==> src/rtl/mem_ctrl_pkg.sv <==
// Shared encodings for the mem_ctrl slice: request lengths, FSM states,
// requester identity and the byte-count decode used at grant time.
package mem_ctrl_pkg;

    localparam logic [1:0] LEN_BYTE = 2'd0;
    localparam logic [1:0] LEN_HALF = 2'd1;
    localparam logic [1:0] LEN_WORD = 2'd2;   // 2'd3 is also treated as a word

    localparam logic [2:0] FETCH_BYTES = 3'd4;

    typedef enum logic [1:0] {
        ST_IDLE  = 2'd0,
        ST_READ  = 2'd1,
        ST_WRITE = 2'd2,
        ST_DONE  = 2'd3
    } state_t;

    typedef enum logic {
        OWN_IF  = 1'b0,
        OWN_MEM = 1'b1
    } owner_t;

    function automatic logic [2:0] len_bytes(input logic [1:0] len);
        case (len)
            LEN_BYTE: return 3'd1;
            LEN_HALF: return 3'd2;
            default:  return 3'd4;
        endcase
    endfunction

endpackage

==> src/rtl/mem_ctrl_arb.sv <==
// Grant logic for the shared RAM port. Conflicts go to MEM unless the
// build defines ARB_RR_EN, in which case the requester not granted last wins.
module mem_ctrl_arb
    import mem_ctrl_pkg::*;
(
    input  logic   clk,
    input  logic   rst,
    input  logic   sample,
    input  logic   if_req,
    input  logic   mem_req,
    output logic   grant,
    output owner_t grant_owner
);

`ifdef ARB_RR_EN
    localparam logic RR_EN = 1'b1;
`else
    localparam logic RR_EN = 1'b0;
`endif

    // Set once MEM has been granted, so the next conflict may go to IF.
    logic favour_if;

    // Combinational grant decision, only while the controller is idle.
    always_comb begin
        grant       = 1'b0;
        grant_owner = OWN_MEM;
        if (sample) begin
            if (if_req && mem_req) begin
                grant       = 1'b1;
                grant_owner = (RR_EN && favour_if) ? OWN_IF : OWN_MEM;
            end else if (mem_req) begin
                grant       = 1'b1;
                grant_owner = OWN_MEM;
            end else if (if_req) begin
                grant       = 1'b1;
                grant_owner = OWN_IF;
            end
        end
    end

    // Remember who was granted last; reset favours MEM.
    always_ff @(posedge clk) begin
        if (!rst) begin
            favour_if <= 1'b0;
        end else if (grant) begin
            favour_if <= (grant_owner == OWN_MEM);
        end
    end

endmodule

==> src/rtl/mem_ctrl.sv <==
// Byte-serial memory controller sharing one 8-bit RAM port between an
// instruction fetch requester and a load/store requester.
// Optional round-robin arbitration: define ARB_RR_EN.
//
//   state    | meaning
//   ---------+------------------------------------------------------------
//   ST_IDLE  | sample requests, latch the granted transaction
//   ST_READ  | issue read bytes, capture ram_din one cycle later
//   ST_WRITE | issue write bytes with ram_wr=1
//   ST_DONE  | one-cycle ack to the owner, then back to idle
module mem_ctrl
    import mem_ctrl_pkg::*;
#(
    parameter int ADDR_W = 32
) (
    input  logic              clk,
    input  logic              rst,
    input  logic              if_req,
    input  logic [ADDR_W-1:0] if_addr,
    input  logic              if_flush,
    output logic              if_ack,
    output logic [31:0]       if_data,
    input  logic              mem_req,
    input  logic              mem_we,
    input  logic [1:0]        mem_len,
    input  logic [ADDR_W-1:0] mem_addr,
    input  logic [31:0]       mem_wdata,
    output logic              mem_ack,
    output logic [31:0]       mem_rdata,
    output logic [ADDR_W-1:0] ram_addr,
    output logic [7:0]        ram_dout,
    output logic              ram_wr,
    input  logic [7:0]        ram_din
);

    localparam logic [ADDR_W-1:0] ADDR_ONE = ADDR_W'(1);

    state_t            state_q, state_d;
    owner_t            owner_q, grant_owner;
    logic              grant;
    logic              issue;
    logic              cap_q;
    logic              fetch_abort;
    logic [ADDR_W-1:0] addr_q;
    logic [2:0]        left_q;     // bytes still to issue
    logic [1:0]        pos_q;      // next byte lane to capture
    logic [31:0]       wdata_q;
    logic [31:0]       asm_q, asm_d;

    assign fetch_abort = (owner_q == OWN_IF) && if_flush;

    mem_ctrl_arb u_arb (
        .clk         (clk),
        .rst         (rst),
        .sample      (state_q == ST_IDLE),
        .if_req      (if_req && !if_flush),
        .mem_req     (mem_req),
        .grant       (grant),
        .grant_owner (grant_owner)
    );

    // Merge the byte returned this cycle into the little-endian word.
    always_comb begin
        asm_d = asm_q;
        if (cap_q) begin
            asm_d[{pos_q, 3'b000} +: 8] = ram_din;
        end
    end

    // Next-state and RAM/ack drive; the port idles at zero.
    always_comb begin
        state_d  = state_q;
        issue    = 1'b0;
        ram_addr = '0;
        ram_dout = 8'h00;
        ram_wr   = 1'b0;
        if_ack   = 1'b0;
        mem_ack  = 1'b0;
        case (state_q)
            ST_IDLE: begin
                if (grant) begin
                    state_d = (grant_owner == OWN_MEM && mem_we) ? ST_WRITE : ST_READ;
                end
            end
            ST_READ: begin
                if (fetch_abort) begin
                    state_d = ST_IDLE;
                end else if (left_q != 3'd0) begin
                    issue    = 1'b1;
                    ram_addr = addr_q;
                end else begin
                    state_d = ST_DONE;
                end
            end
            ST_WRITE: begin
                issue    = 1'b1;
                ram_addr = addr_q;
                ram_wr   = 1'b1;
                ram_dout = wdata_q[7:0];
                if (left_q == 3'd1) begin
                    state_d = ST_DONE;
                end
            end
            ST_DONE: begin
                state_d = ST_IDLE;
                if (owner_q == OWN_IF) begin
                    if_ack = !if_flush;
                end else begin
                    mem_ack = 1'b1;
                end
            end
            default: state_d = ST_IDLE;
        endcase
    end

    // Transaction registers: latch at grant, step per byte, publish read data.
    always_ff @(posedge clk) begin
        if (!rst) begin
            state_q   <= ST_IDLE;
            owner_q   <= OWN_IF;
            cap_q     <= 1'b0;
            addr_q    <= '0;
            left_q    <= 3'd0;
            pos_q     <= 2'd0;
            wdata_q   <= 32'h0;
            asm_q     <= 32'h0;
            if_data   <= 32'h0;
            mem_rdata <= 32'h0;
        end else begin
            state_q <= state_d;
            cap_q   <= issue && (state_q == ST_READ);
            case (state_q)
                ST_IDLE: begin
                    if (grant) begin
                        owner_q <= grant_owner;
                        asm_q   <= 32'h0;
                        pos_q   <= 2'd0;
                        wdata_q <= mem_wdata;
                        if (grant_owner == OWN_MEM) begin
                            addr_q <= mem_addr;
                            left_q <= len_bytes(mem_len);
                        end else begin
                            addr_q <= if_addr;
                            left_q <= FETCH_BYTES;
                        end
                    end
                end
                ST_READ, ST_WRITE: begin
                    if (issue) begin
                        addr_q  <= addr_q + ADDR_ONE;
                        left_q  <= left_q - 3'd1;
                        wdata_q <= {8'h00, wdata_q[31:8]};
                    end
                    if (cap_q) begin
                        asm_q <= asm_d;
                        pos_q <= pos_q + 2'd1;
                    end
                    if (state_q == ST_READ && state_d == ST_DONE) begin
                        if (owner_q == OWN_IF) begin
                            if_data <= asm_d;
                        end else begin
                            mem_rdata <= asm_d;
                        end
                    end
                end
                default: ;
            endcase
        end
    end

endmodule

==> config.mk <==
export PLATFORM = asap7
export DESIGN_NAME = mem_ctrl
export DESIGN_NICKNAME = d
export VERILOG_FILES = /design/src/rtl/mem_ctrl_pkg.sv /design/src/rtl/mem_ctrl_arb.sv /design/src/rtl/mem_ctrl.sv
export SDC_FILE = /design/constraint.sdc
export NUM_CORES = 1
export LEC_CHECK = 0
export BUFFER_PORTS_ARGS = -buffer_cell BUFx2_ASAP7_75t_R
export CORE_MARGIN = 1
export CORE_UTILIZATION = 51
export CORNER = TC
export CTS_BUF_LIST = BUFx16f_ASAP7_75t_R
export DETAILED_ROUTE_END_ITERATION = 16
export PLACE_DENSITY = 0.79
export SETUP_SLACK_MARGIN = 40.0
export SYNTH_ARGS = -nofsm -noshare
export SYNTH_HDL_FRONTEND = slang
export SYNTH_SLANG_ARGS = --single-unit
==> constraint.sdc <==
# times in ps, capacitances in fF
create_clock -name clk -period 280 [get_ports clk]
set_input_delay 14 -clock clk [delete_from_list [all_inputs] [get_ports clk]]
set_output_delay 14 -clock clk [all_outputs]
set_load 10 [all_outputs]
Yosys cells after proc, flatten, opt, wreduce, memory -nomap -nowiden
Index checks and enable logic that the tools add are counted.

Register bits: 169. Latch bits: 0. Memory bits (writable): 0. Memory bits (read-only): 0. Output and inout bits: 107. Word-level logic and storage cells: 89. Memories: 0.

Add/sub/neg operators: 4. Multipliers: 0. Divide/modulo/power cells: 0. $lt $le $gt $ge: 0. Equality and inequality tests: 9. Shifts and indexed selects: 2. Mux-type cells: 46. Bitwise logic cells: 1. Reductions and logical operators: 17.

Operators by type and width (number): 32-bit two-way mux (10); 32-bit one-hot mux with 2 select lines (4); 32-bit by 1-bit adder with 32-bit output, second input constant (1); 32-bit bitwise mux (1); 8-bit by 7-bit variable shift with 32-bit output, first input constant (1); 8-bit by 7-bit variable part select with 32-bit output (1); 1-bit two-way mux (15); 2-bit two-way mux (7); 3-bit one-hot mux with 2 select lines (2); 3-bit AND reduction (4); 3-bit two-way mux (3); 8-bit two-way mux (1); 2-bit one-hot mux with 4 select lines (1); 5-bit negation with 7-bit output (1); 2-bit == test, second input constant (3); 1-bit logical AND (6); 2-bit inequality test, second input constant (3); 2-bit by 1-bit == test with 1-bit output, second input constant (2); 2-bit logical NOT (2); 2-bit one-hot mux with 2 select lines (1); 3-bit by 1-bit == test with 1-bit output, second input constant (1); 3-bit nonzero test (1); 3-bit by 1-bit subtractor with 3-bit output, second input constant (1); 2-bit by 1-bit adder with 2-bit output, second input constant (1); 6 further kinds (6).

Longest topological paths before layout
Gate-level depths: netlist of the first run.

Depth in word-level cells: 13. Mapped depth: 8. Gate-level depth less buffers: 6.

Hierarchy
A second synthesis of the first run with hierarchy kept.

Cell total of the unflattened synthesis: 1116. Area total of the unflattened synthesis: 135.652 um^2.

By module, submodules not included: mem_ctrl (instances 1, cells each 1112, area an instance 135.375 um^2, sequential area each 49.280 um^2); mem_ctrl_arb (instances 1, cells each 4, area an instance 0.277 um^2, sequential area each 0.000 um^2).

Worst setup path before layout of the first run
OpenSTA, ideal clock, no wires.

Path type: register to register. Start: reg state_q[0]. End: reg left_q[1]. Setup time: 17.9 ps. Arrival time: 307.6 ps. Data required time: 262.1 ps. Slack: -45.6 ps. Stages on the path, launching flop included: 9. Path buffers: 3. Path through: DFFHQNx1 -> BUFx3 -> NAND2x1 -> INVx1 -> AO211x2 -> BUFx2 -> BUFx2 -> OA21x2 -> OA21x2.

Word-level cells in the longest chain between the ends: 5. Elaborated cells on any way between the ends: 14. Classes of those cells: 4 x eq/ne; 6 x mux; 4 x reduce/logical.

Ends and longest elaborated chain: from (decl) (RTL line mem_ctrl.sv:38) `state_t state_q, state_d;`; from (signal assigned) (RTL line mem_ctrl.sv:130) `state_q <= state_d;`; 2-bit logical NOT (RTL line mem_ctrl.sv:55, mem_ctrl.sv:132); 1-bit two-way mux (RTL line mem_ctrl_arb.sv:28) `if (sample) begin`; 3-bit two-way mux (RTL line mem_ctrl.sv:139) `if (grant_owner == OWN_MEM) begin`; 3-bit two-way mux (RTL line mem_ctrl.sv:134) `if (grant) begin`; 3-bit one-hot mux with 2 select lines (RTL line mem_ctrl.sv:132) `case (state_q)`; to (signal assigned) (RTL line mem_ctrl.sv:141) `left_q <= len_bytes(mem_len);`; to (signal assigned) (RTL line mem_ctrl.sv:151) `left_q <= left_q - 3'd1;`; to (decl) (RTL line mem_ctrl.sv:45) `logic [2:0] left_q;`.

Parallel ways exist; a longest one is shown, timed or not. The select of a mux whose other input is x is not followed. A chain may end at the register's enable or synchronous reset.

Final worst setup path of the first run
Start: reg owner_q. End: out ram_addr[1].

Word-level cells in the longest chain between the ends: 4.

Ends and longest elaborated chain: from (decl) (RTL line mem_ctrl.sv:39) `owner_t owner_q, grant_owner;`; from (signal assigned) (RTL line mem_ctrl.sv:135) `owner_q <= grant_owner;`; 1-bit NOT (no source line); 1-bit logical AND (RTL line mem_ctrl.sv:50) `assign fetch_abort = (owner_q == OWN_IF) && if_flush;`; 32-bit two-way mux (RTL line mem_ctrl.sv:86) `if (fetch_abort) begin`; 32-bit one-hot mux with 2 select lines (RTL line mem_ctrl.sv:79) `case (state_q)`; to (decl) (RTL line mem_ctrl.sv:30) `output logic [ADDR_W-1:0] ram_addr,`.

Every way passes these cells.

==> results of run 1 <==
## state kept, by name, indices dropped and copies added (netlist names), 2 cells and up
name and cells:
mem_rdata 32, addr_q 32, wdata_q 32, left_q 3
pos_q 2, asm_q 32, if_data 32, state_q 2
## synthesized netlist by cell type (8+ instances only)
library cell | number | area, um^2
AO21x1_ASAP7_75t_R | 121 | 10.6
OR3x1_ASAP7_75t_R | 17 | 1.49
BUFx3_ASAP7_75t_R | 13 | 1.14
OA21x2_ASAP7_75t_R | 93 | 9.49
AND3x1_ASAP7_75t_R | 44 | 3.85
OR4x1_ASAP7_75t_R | 18 | 1.84
AOI211x1_ASAP7_75t_R | 28 | 4.90
NAND2x1_ASAP7_75t_R | 56 | 4.90
BUFx2_ASAP7_75t_R | 95 | 6.93
OAI21x1_ASAP7_75t_R | 23 | 2.68
INVx1_ASAP7_75t_R | 125 | 5.47
AND5x1_ASAP7_75t_R | 16 | 1.87
AO32x1_ASAP7_75t_R | 15 | 1.75
OA211x2_ASAP7_75t_R | 115 | 13.4
NOR2x1_ASAP7_75t_R | 80 | 7.00
DFFHQNx1_ASAP7_75t_R | 169 | 49.3
AND2x2_ASAP7_75t_R | 48 | 4.20
OR5x1_ASAP7_75t_R | 8 | 0.933
## where the power goes
group | switching (mW) | internal [mW]
clock | 0.361 | 0.473
sequential | 0.0559 | 0.833
combinational | 0.547 | 0.565
## worst min path at each step
stage | start | end
final | mem_wdata[24] | wdata_q[24]
after global routing | rst | wdata_q[11]
after CTS | rst | wdata_q[3]
after detailed placement | mem_wdata[31] | wdata_q[31]
after global placement | mem_len[0] | left_q[0]
after floorplan | mem_len[0] | left_q[0]
## worst max-delay path, stage by stage, from the launching register on
cell and delay (ps):
DFFHQNx1_ASAP7_75t_R 58, AND2x4_ASAP7_75t_R 25, OR4x1_ASAP7_75t_R 42, BUFx3_ASAP7_75t_R 22
AND2x6_ASAP7_75t_R 29, BUFx12f_ASAP7_75t_R 29, NOR2x2_ASAP7_75t_R 11, BUFx6f_ASAP7_75t_R 23
## final cells by class
type | count | area share
Inverter | 125 | 0.0286
Multi-Input combinational cell | 729 | 0.405
Tap cell | 120 | 0.0178
Clock inverter | 14 | 0.0119
Sequential cell | 169 | 0.250
Clock buffer | 18 | 0.0293
Timing Repair Buffer | 458 | 0.257
## layer usage
layer	up-vias	GRT usage
M7	-	0
M6	0	0
M5	0	0.0426
M4	228	0.0365
M3	1281	0.279
M2	6863	0.303
M1	4722	-
## per-stage QoR
step | setup WS (ps) | util | std cells | TNS [ps]
after global placement | -17.7 | 0.613 | 1462 | -133
after CTS | -35.0 | 0.715 | 1595 | -2290
after floorplan | -21.0 | - | 1131 | -295
final | -42.3 | 0.740 | 1633 | -4664
after detailed placement | -20.4 | 0.613 | 1462 | -272
after global routing | -48.1 | 0.740 | 1633 | -5829
## timing repair
item,4_1_cts,5_1_grt
cloned,34,9
endpoints found under the hold margin,34,0
resized for setup,276,64
pin swaps,50,59
endpoints found under the setup margin,208,210
hold buffers,34,0
setup buffers,33,29
## cell families (layout without fill, tap and decap cells)
kind of cell	count (synthesis)	in the layout
buffers and inverters	236	615
DFF	169	169
and+or+nand+nor	301	304
xor gates and xnor gates	3	3
AOI/OAI and AO/OA	422	422
==> metrics.sh, run 1 <==
WORST-SLEW-PIN-TRANSITION_PS=251
SYNTH_ASYNC_RESET_RATIO=0
FIN_HOLD_WS_PS=4.87
CP-END-KIND='primary output'
FIN_SKEW_PS=8.30
FINAL-HOLD-VIOLATION-COUNT=0
GRT_PASS1_WL_MM=6.03
CRITICAL_PATH.STARTPOINT_TYPE='register'
SLEW_VIOL_FINAL=0
DPL_CELL_AREA_UM2=163
FINAL.PERIOD_UTILIZATION=1.15
NETLIST-CELL-TYPE-COUNT=34
AREA_OF_THE_MAPPED_NETLIST_UM2=139
FINALNETCOUNT=1612
INITIAL_UTILIZATION=0.521
GRT.TOTAL_USAGE=0.136
WL_PER_CELL_UM=2.65
SYNTH_COMB_AREA_LEADER='compound AO/OA/AOI/OAI gates'
HPWL_MM=2.41
SIMPLE_GATE_FRACTION_OF_SYNTH_AREA=0.199
MIN_PATH_CELLS=4
CTS_TREE='built'
SETUP_VIOLATING_ENDPOINT_COUNT_IN_THE_FINAL_REPORT=207
DRIVE_ABOVE_1_SHARE=0.547
ENDPOINT='ram_addr[1]'
LAYOUT.AREA.SEQ_UM2=49.3
TIMING.RR.START='state_q[0]'
POWER.DENSITY_mW_PER_MM2=14400
CORE_AREA_UM2=266
NUMPORTBUFFERS=218
M2_LENGTH_MM=1.34
CTS-BUFFERS-INSERTED=17
GRT_MAX_DEGREE=122
YOSYSWARNINGCOUNT=1
SYNTH-ADDER-AREA-SHARE=0
FF2FF_PATH_DEPTH=11
DETAIL_ROUTE.DRC_VIOLATIONS=0
POST_ROUTE_CELL_AREA_UM2=197
POSTLAYOUTSETUPSLACKWORST_PS=-42.3
TOP_LAYER='M5'
FILLERS=990
CRITICAL_PATH_PEAK_FANOUT=7
OUTCOME='finished, violations left'
CAP_VIOLATIONS=0
ANTENNADIODECOUNT=0
GLOBALROUTEOVERFLOWTOTAL=0
WIRELENGTH_MM=4.33
POST_SYNTHESIS_CELLS=1131
SYNTH-COMPOUND-AREA-SHARE=0.342
FIRSTDRTPASSITERS=5
ROUTED-VIA-COUNT=13100
CRITICAL_PATH_CLASS='reg -> out'
TOTAL_POWER_mW=2.84
LAYOUT_OVERHEAD_ON_THE_SYNTHESIZED_AREA_PCT=41.9
CLOCK_PATH_BUFFERS=2
PEAKVDDDROP_mV=8.94
DETAILEDROUTE.FIRSTITERATIONVIOLATIONS=366
GRT_PASS1_VIAS=11500
LAYOUT_MIN_CYCLE_TIME_PS=322
SYNTH-SEQ-AREA-SHARE=0.355
CLOCK.FMAX_GHz=3.10
YS_DOMINANT_REG_CELL='DFFHQNx1_ASAP7_75t_R'
DETAILROUTE.WIRELENGTH.M3_MM=2.14
DIE_HEIGHT_UM=18.5
SYN_AREA_CELL_UM2=0.123
CTSHTREEMAXLEVEL=4
CLK_PIN_SLEW_PS=17
DETAILROUTE.WIRELENGTH.M4_UM=605
LAYOUT_COMMONEST_CELL='BUFx2_ASAP7_75t_R'
NUM_IO_PINS=219
SITE_ROW_COUNT=60
LAYOUT.CELLS.MOST_COMMON_LIST='208 x BUFx2_ASAP7_75t_R, 169 x DFFHQNx1_ASAP7_75t_R, 121 x INVx1_ASAP7_75t_R, 121 x AO21x1_ASAP7_75t_R, 115 x OA211x2_ASAP7_75t_R'
R2R_SETUP_SLACK_PS=-38
FP.DIEAREA_UM2=342
CTS.SINK_COUNT=169
UNREPAIRED_SETUP_ENDPOINTS_AFTER_GLOBAL_ROUTING='yes'
ARRIVAL_PS=308
CLOCKROOTBUFFER='BUFx16f_ASAP7_75t_R'
HP-CLASS='in -> reg'
CLK_LATENCY_PS=62
WORSTSETUPSTARTPOINT='owner_q'
ROUTABILITYCONGESTION=0.581
MULTIINPUTGATEAREA_UM2=79.7
POWER.LEAKAGE_nW=224
POST_DRT_VIA_CELL_RATIO=8.02
MAPPEDNETLISTNETS=1243
YS_SEQ_ELEMENTS=169
CHIPWIDTH_UM=18.5
FAILED_CHECKS='setup timing'
CP_DATA_REQUIRED_TIME_PS=266
ANT_NETS=0
WORST_REG2REG_PATH_ENDPOINT='wdata_q[15]'
TIMING.MAX_SLEW.REL_SLACK=0.215
YOSYS.AREA_SHARE.XOR_XNOR=0.00347
Note: power is estimated with default switching activity, not from simulation.
==> run 2: changes to the inputs <==
CORE_MARGIN = not set   (was 1)
PLACE_DENSITY = 0.89   (was 0.79)
==> run 2 against run 1 <==
  * The run still ends with setup timing unresolved
  * Combinational power rose by 5%
  * Largest power group unchanged
  * Clock-buffer cell count fell by 1
  * Final cell count is 0.80% higher
  * Highest routed layer is now M6
  * Critical path type unchanged
  * Die area is the same
  * Sequential share of layout area is 0.29 points lower
==> metrics.sh, run 2 (same netlist as run 1, synthesis figures left out) <==
CLOCK_PATH_BUFFERS=2  # unchanged
FIN_SKEW_PS=8.94  # +0.640 ps
NUM_IO_PINS=219  # unchanged
HOLD_PATH.STARTPOINT='if_addr[14]'
ANTENNADIODECOUNT=0  # unchanged
CLK_LATENCY_PS=63  # about the same
FAILED_CHECKS='setup timing'
SITE_ROW_COUNT=60  # unchanged
HP-CLASS='in -> reg'
WORSTPATHCELLLIST='AND2x4 > OR4x1 > BUFx3 > AND2x6 > BUFx12f > NOR2x2 > BUFx6f'
NUMPORTBUFFERS=218  # unchanged
CTS_TREE='built'
LAYOUT.CELLS.MOST_COMMON_LIST='212 x BUFx2_ASAP7_75t_R, 169 x DFFHQNx1_ASAP7_75t_R, 121 x AO21x1_ASAP7_75t_R, 121 x BUFx6f_ASAP7_75t_R, 118 x INVx1_ASAP7_75t_R'
ANT_NETS=0  # unchanged
CTS-BUFFERS-INSERTED=17  # unchanged
HPWL_MM=2.45  # +1.8%
BUFFERS_INVERTERS_ON_CRITICAL_PATH=3  # unchanged
CRITPATHMAXSTAGEDELAY_PS=57  # about the same
ARRIVAL_PS=315  # +7 ps
FP.DIEAREA_UM2=342  # unchanged
WORSTSETUPSTARTPOINT='owner_q'
DIE_HEIGHT_UM=18.5  # unchanged
CP_DATA_REQUIRED_TIME_PS=266  # about the same
ROUTABILITYCONGESTION=0.583  # +0.36%
WIRELENGTH_MM=5.15  # +19%
CP-END-KIND='primary output'
DPL_CELL_AREA_UM2=163  # +0.25%
CRITICAL_PATH_CLASS='reg -> out'
MIN_DELAY_WORST_ENDPOINT='addr_q[14]'
WL_PER_CELL_UM=3.13  # +18%
SLEW_VIOL_FINAL=0  # unchanged
CTSHTREEMAXLEVEL=4  # unchanged
LAYOUT_COMMONEST_CELL='BUFx2_ASAP7_75t_R'
CLOCKROOTBUFFER='BUFx16f_ASAP7_75t_R'
OUTCOME='finished, violations left'
GLOBALROUTEOVERFLOWTOTAL=0  # unchanged
CLOCK.FMAX_GHz=3.04  # -2.1%
DETAIL_ROUTE.DRC_VIOLATIONS=0  # unchanged
SETUP_VIOLATING_ENDPOINT_COUNT_IN_THE_FINAL_REPORT=205  # -0.97%
FILLERS=796  # -20%
TIMING.RR.START='state_q[1]'
FINAL.PERIOD_UTILIZATION=1.18  # +0.0253
GRT.M3_USAGE=0.341  # +0.0619
UNREPAIRED_SETUP_ENDPOINTS_AFTER_GLOBAL_ROUTING='yes'
POSTLAYOUTSETUPSLACKWORST_PS=-49.4  # -7.07 ps
NUMPLACEDINSTANCES=1468  # +0.41%
CTS.SINK_COUNT=169  # unchanged
GRT_PASS1_WL_MM=6.97  # +16%
TIMING.MAX_SLEW.REL_SLACK=0.465  # +0.250
POWER.LEAKAGE_nW=228  # +1.8%
FINAL-HOLD-VIOLATION-COUNT=0  # unchanged
POWER.DENSITY_mW_PER_MM2=14600  # +1.1%
BUSIEST_METAL_LAYER_AFTER_GLOBAL_ROUTING='M3'
DRIVE_ABOVE_1_SHARE=0.558  # +0.0111
GRT.M4_USAGE=0.0519  # +0.0154
STDCELL_COUNT=1646  # +0.80%
GRT.TOTAL_USAGE=0.161  # +0.0253
POST_DRT_VIA_CELL_RATIO=8.55  # +6.6%
CRITICAL_PATH_PEAK_FANOUT=8  # +1
WORST_REG2REG_PATH_ENDPOINT='left_q[0]'
GRT_PASS1_VIAS=12400  # +7.3%
CP_TOP_FAMILY='simple AND/OR/NAND/NOR gates'
FF2FF_PATH_DEPTH=10  # -1
CORE_AREA_UM2=266  # unchanged
CAP_VIOLATIONS=0  # unchanged
MIN_PATH_CELLS=4  # unchanged
ROUTED-VIA-COUNT=14100  # +7.5%
CELL_WITH_THE_LARGEST_STAGE_DELAY_ON_THE_WORST_PATH='DFFHQNx1_ASAP7_75t_R'
R2R_SETUP_SLACK_PS=-37  # about the same
M2_USAGE=0.327  # +0.0242
DETAILEDROUTE.FIRSTITERATIONVIOLATIONS=370  # +1.1%
INITIAL_UTILIZATION=0.521  # unchanged
CRITICAL_PATH.STARTPOINT_TYPE='register'
LAYOUT_OVERHEAD_ON_THE_SYNTHESIZED_AREA_PCT=43.6
PEAKVDDDROP_mV=10.3  # +16%
FIRSTDRTPASSITERS=4  # -1
FINALNETCOUNT=1625  # +0.81%
POST_ROUTE_CELL_AREA_UM2=199  # +1.2%
CLK_PIN_SLEW_PS=20  # +3 ps
WORST-SLEW-PIN-TRANSITION_PS=171  # -80.1 ps
CHIPWIDTH_UM=18.5  # unchanged
LAYOUT_MIN_CYCLE_TIME_PS=329  # +7.07 ps
GRT_MAX_DEGREE=72  # -41%
==> run 2: worst max path at each step <==
stage / slack (ps) / end / depth (start not counted)
floorplan: -21 / addr_q[12] / 7
global placement: -3 / if_ack / 6
detailed placement: -9 / mem_rdata[15] / 6
CTS: -31 / ram_addr[29] / 7
global route: -52 / ram_addr[25] / 7
finish: -49 / ram_addr[25] / 7
==> run 2: worst min-delay path: stages <==
cell and delay [ps]:
BUFx2_ASAP7_75t_R 15, NAND2x1_ASAP7_75t_R 10, AO32x1_ASAP7_75t_R 23, AOI221x1_ASAP7_75t_R 14
==> run 2: power by group <==
part	switching (mW)	total [mW]	internal [mW]
registers	0.0573	0.889	0.832
clock network	0.382	0.837	0.455
logic	0.582	1.17	0.592
==> run 2: layout make-up <==
cell class | instances | area, um^2 | area share
repair buffers | 474 | 52.6 | 0.264
well taps | 120 | 3.50 | 0.0176
inverters | 125 | 5.73 | 0.0288
clock buffers | 17 | 5.45 | 0.0274
flip-flops and latches | 169 | 49.3 | 0.247
clock inverters | 15 | 2.83 | 0.0142
multi-input cells | 726 | 79.8 | 0.401
==> run 2: through the flow <==
stage	worst slack, ps	TNS (ps)	power [mW]	hold slack [ps]	utilization
6_report	-49.4	-4278	2.90	0.827	0.749
5_1_grt	-52.4	-5080	2.94	2.95	0.749
4_1_cts	-30.5	-1868	2.78	2.96	0.733
3_5_place_dp	-9.23	-260	1.70	54.0	0.614
3_3_place_gp	-3.39	-77.3	1.69	53.6	0.614
2_1_floorplan	-21.0	-295	1.56	37.0	-
==> run 2: repair_timing <==
item	CTS	global route
setup buffers	50	15
endpoints found under the setup margin	209	210
cloned	40	3
endpoints found under the hold margin	35	3
hold buffers	35	3
resized for setup	324	47
pin swaps	49	39
==> run 2: layer usage <==
layer  vias to the layer above  wire length [um]
M1                        4745                 -
M4                         385               772
M5                          12               356
M6                           0                 6
M7                           -                 0
M2                        7217              1400
M3                        1711              2610
==> run 3: changes to the inputs <==
SKIP_CTS_REPAIR_TIMING = 1   (was not set)
==> run 3 against run 2 <==
  * The flow finishes with violations (hold timing, setup timing)
  * Critical path depth unchanged
  * Flip-flop and latch count unchanged
  * Setup slack improved by 15 ps
  * Global-route usage shrank 4.5 points
  * Clock power decreased by 1%
  * Critical endpoint is now ram_addr[11]
  * Largest cell class unchanged
  * Largest power group unchanged
==> metrics.sh, run 3 (same netlist as run 1, synthesis figures left out) <==
UNREPAIRED_SETUP_ENDPOINTS_AFTER_GLOBAL_ROUTING='yes'
DETAILEDROUTE.FIRSTITERATIONVIOLATIONS=367  # -0.81%
CRITICAL_PATH_PEAK_FANOUT=7  # -1
ARRIVAL_PS=301  # -15 ps
FAILED_CHECKS='hold timing, setup timing'
CTS-BUFFERS-INSERTED=17  # unchanged
LAYOUT.CELLS.MOST_COMMON_LIST='207 x BUFx2_ASAP7_75t_R, 169 x DFFHQNx1_ASAP7_75t_R, 121 x AO21x1_ASAP7_75t_R'
FIN_SKEW_PS=12.5  # +3.52 ps
POST_ROUTE_CELL_AREA_UM2=189  # -5.0%
CTS.SINK_COUNT=169  # unchanged
POSTLAYOUTSETUPSLACKWORST_PS=-34.8  # +14.6 ps
CLOCK.FMAX_GHz=3.18  # +4.6%
TOTAL_POWER_mW=2.68  # -7.6%
HP-CLASS='in -> reg'
FINAL-HOLD-VIOLATION-COUNT=7  # +7
POWER.DENSITY_mW_PER_MM2=14200  # -2.7%
INITIAL_UTILIZATION=0.521  # unchanged
DETAIL_ROUTE.DRC_VIOLATIONS=0  # unchanged
STDCELL_COUNT=1597  # -3.0%
HPWL_MM=2.45  # unchanged
LAYOUT_MIN_CYCLE_TIME_PS=315  # -14.6 ps
CLOCKROOTBUFFER='BUFx16f_ASAP7_75t_R'
FINAL.PERIOD_UTILIZATION=1.12  # -0.0520
SETUP_VIOLATING_ENDPOINT_COUNT_IN_THE_FINAL_REPORT=161  # -21%
LAYOUT_COMMONEST_CELL='BUFx2_ASAP7_75t_R'
FINALNETCOUNT=1576  # -3.0%
ANTENNADIODECOUNT=0  # unchanged
DPL_CELL_AREA_UM2=163  # unchanged
FIRSTDRTPASSITERS=5  # +1
NUMPORTBUFFERS=218  # unchanged
POST_DRT_VIA_CELL_RATIO=8.08  # -5.5%
CP_DATA_REQUIRED_TIME_PS=266  # about the same
CHIPWIDTH_UM=18.5  # unchanged
SLEW_VIOL_FINAL=0  # unchanged
PEAKVDDDROP_mV=9.98  # -3.5%
ROUTED-VIA-COUNT=12900  # -8.3%
TIMING.MAX_SLEW.REL_SLACK=0.484  # +0.0183
CLOCK_PATH_BUFFERS=2  # unchanged
WL_PER_CELL_UM=2.62  # -16%
GRT_PASS1_WL_MM=5.24  # -25%
ROUTABILITYCONGESTION=0.583  # unchanged
GRT_MAX_DEGREE=72  # unchanged
WIRELENGTH_MM=4.18  # -19%
NUMPLACEDINSTANCES=1468  # unchanged
DIE_HEIGHT_UM=18.5  # unchanged
GLOBALROUTEOVERFLOWTOTAL=0  # unchanged
CLK_PIN_SLEW_PS=14  # -6 ps
GRT_PASS1_VIAS=10600  # -14%
NUM_IO_PINS=219  # unchanged
POWER.LEAKAGE_nW=210  # -8.0%
CTS_TREE='built'
CTSHTREEMAXLEVEL=4  # unchanged
GRT.TOTAL_USAGE=0.116  # -0.0450
CP-END-KIND='primary output'
SITE_ROW_COUNT=60  # unchanged
CORE_AREA_UM2=266  # unchanged
CAP_VIOLATIONS=0  # unchanged
WORST-SLEW-PIN-TRANSITION_PS=165  # -5.86 ps
FIN_HOLD_WS_PS=-2.04  # -2.86 ps
OUTCOME='finished, violations left'
LAYOUT_OVERHEAD_ON_THE_SYNTHESIZED_AREA_PCT=36.5
CLK_LATENCY_PS=67  # +4 ps
CRITICAL_PATH_CLASS='reg -> out'
ANT_NETS=0  # unchanged
DRIVE_ABOVE_1_SHARE=0.535  # -0.0228
CRITICAL_PATH.STARTPOINT_TYPE='register'
FP.DIEAREA_UM2=342  # unchanged
[run 3: changes by cell type in the layout (fill, tap and decap cells not counted), moves of 2 or more]
| cell | previous run | this run |
|---|---|---|
| BUFx2_ASAP7_75t_R | 212 | 207 |
| AND2x4_ASAP7_75t_R | 13 | 8 |
| BUFx12f_ASAP7_75t_R | 40 | 22 |
| AND2x2_ASAP7_75t_R | 33 | 39 |
| BUFx6f_ASAP7_75t_R | 121 | 95 |
| BUFx4f_ASAP7_75t_R | 5 | 3 |
| NAND2x1_ASAP7_75t_R | 44 | 48 |
| NOR2x2_ASAP7_75t_R | 46 | 39 |
| NAND2x2_ASAP7_75t_R | 12 | 8 |
| NOR2x1_ASAP7_75t_R | 34 | 41 |
[run 3: cell type report]
type | count | area, um^2
Multi-Input combinational cell | 727 | 79.0
Fill cell | 929 | 76.7
Sequential cell | 169 | 49.3
Timing Repair Buffer | 424 | 43.6
Inverter | 125 | 5.66
Clock buffer | 17 | 5.45
Tap cell | 120 | 3.50
Clock inverter | 15 | 2.83
[run 3: worst max-delay path, cell delays in order (launching register included)]
cell and delay [ps]:
DFFHQNx1_ASAP7_75t_R 55, AND3x1_ASAP7_75t_R 25, OR4x1_ASAP7_75t_R 42, BUFx3_ASAP7_75t_R 21, AND2x6_ASAP7_75t_R 29, BUFx12f_ASAP7_75t_R 27
NOR2x2_ASAP7_75t_R 12, BUFx6f_ASAP7_75t_R 23
[run 3: metrics by stage]
step | setup WS, ps | util | hold slack, ps | setup TNS [ps]
finish | -34.8 | 0.712 | -2.04 | -2270
global route | -42.9 | 0.712 | -0.204 | -3362
CTS | -69.4 | 0.645 | -10.9 | -2053
detailed placement | -9.23 | 0.614 | 54.0 | -260
global placement | -3.39 | 0.614 | 53.6 | -77.3
floorplan | -21.0 | - | 37.0 | -295
[run 3: per-layer routing]
metal	global-route usage	routed length (um)
M2	0.259	1260
M3	0.235	2150
M4	0.0341	582
M5	0.0377	194
M6	0	1
M7	0	0
[run 3: report_power, final]
part	leakage [nW]	total, mW	internal (mW)	switching (mW)
Sequential	37.6	0.885	0.832	0.0529
Clock	11.1	0.827	0.455	0.372
Combinational	161	0.969	0.462	0.507
[run 3: final timing paths]
check / from / end / slack (ps) / cells past startpoint
worst max-delay path: left_q[0] / ram_addr[11] / -35 / 7
worst min-delay path: ram_din[7] / asm_q[23] / -2 / 3
worst max register to register: state_q[0] / wdata_q[19] / -28 / 10
worst min register to register: wdata_q[10] / wdata_q[10] / 58 / 1
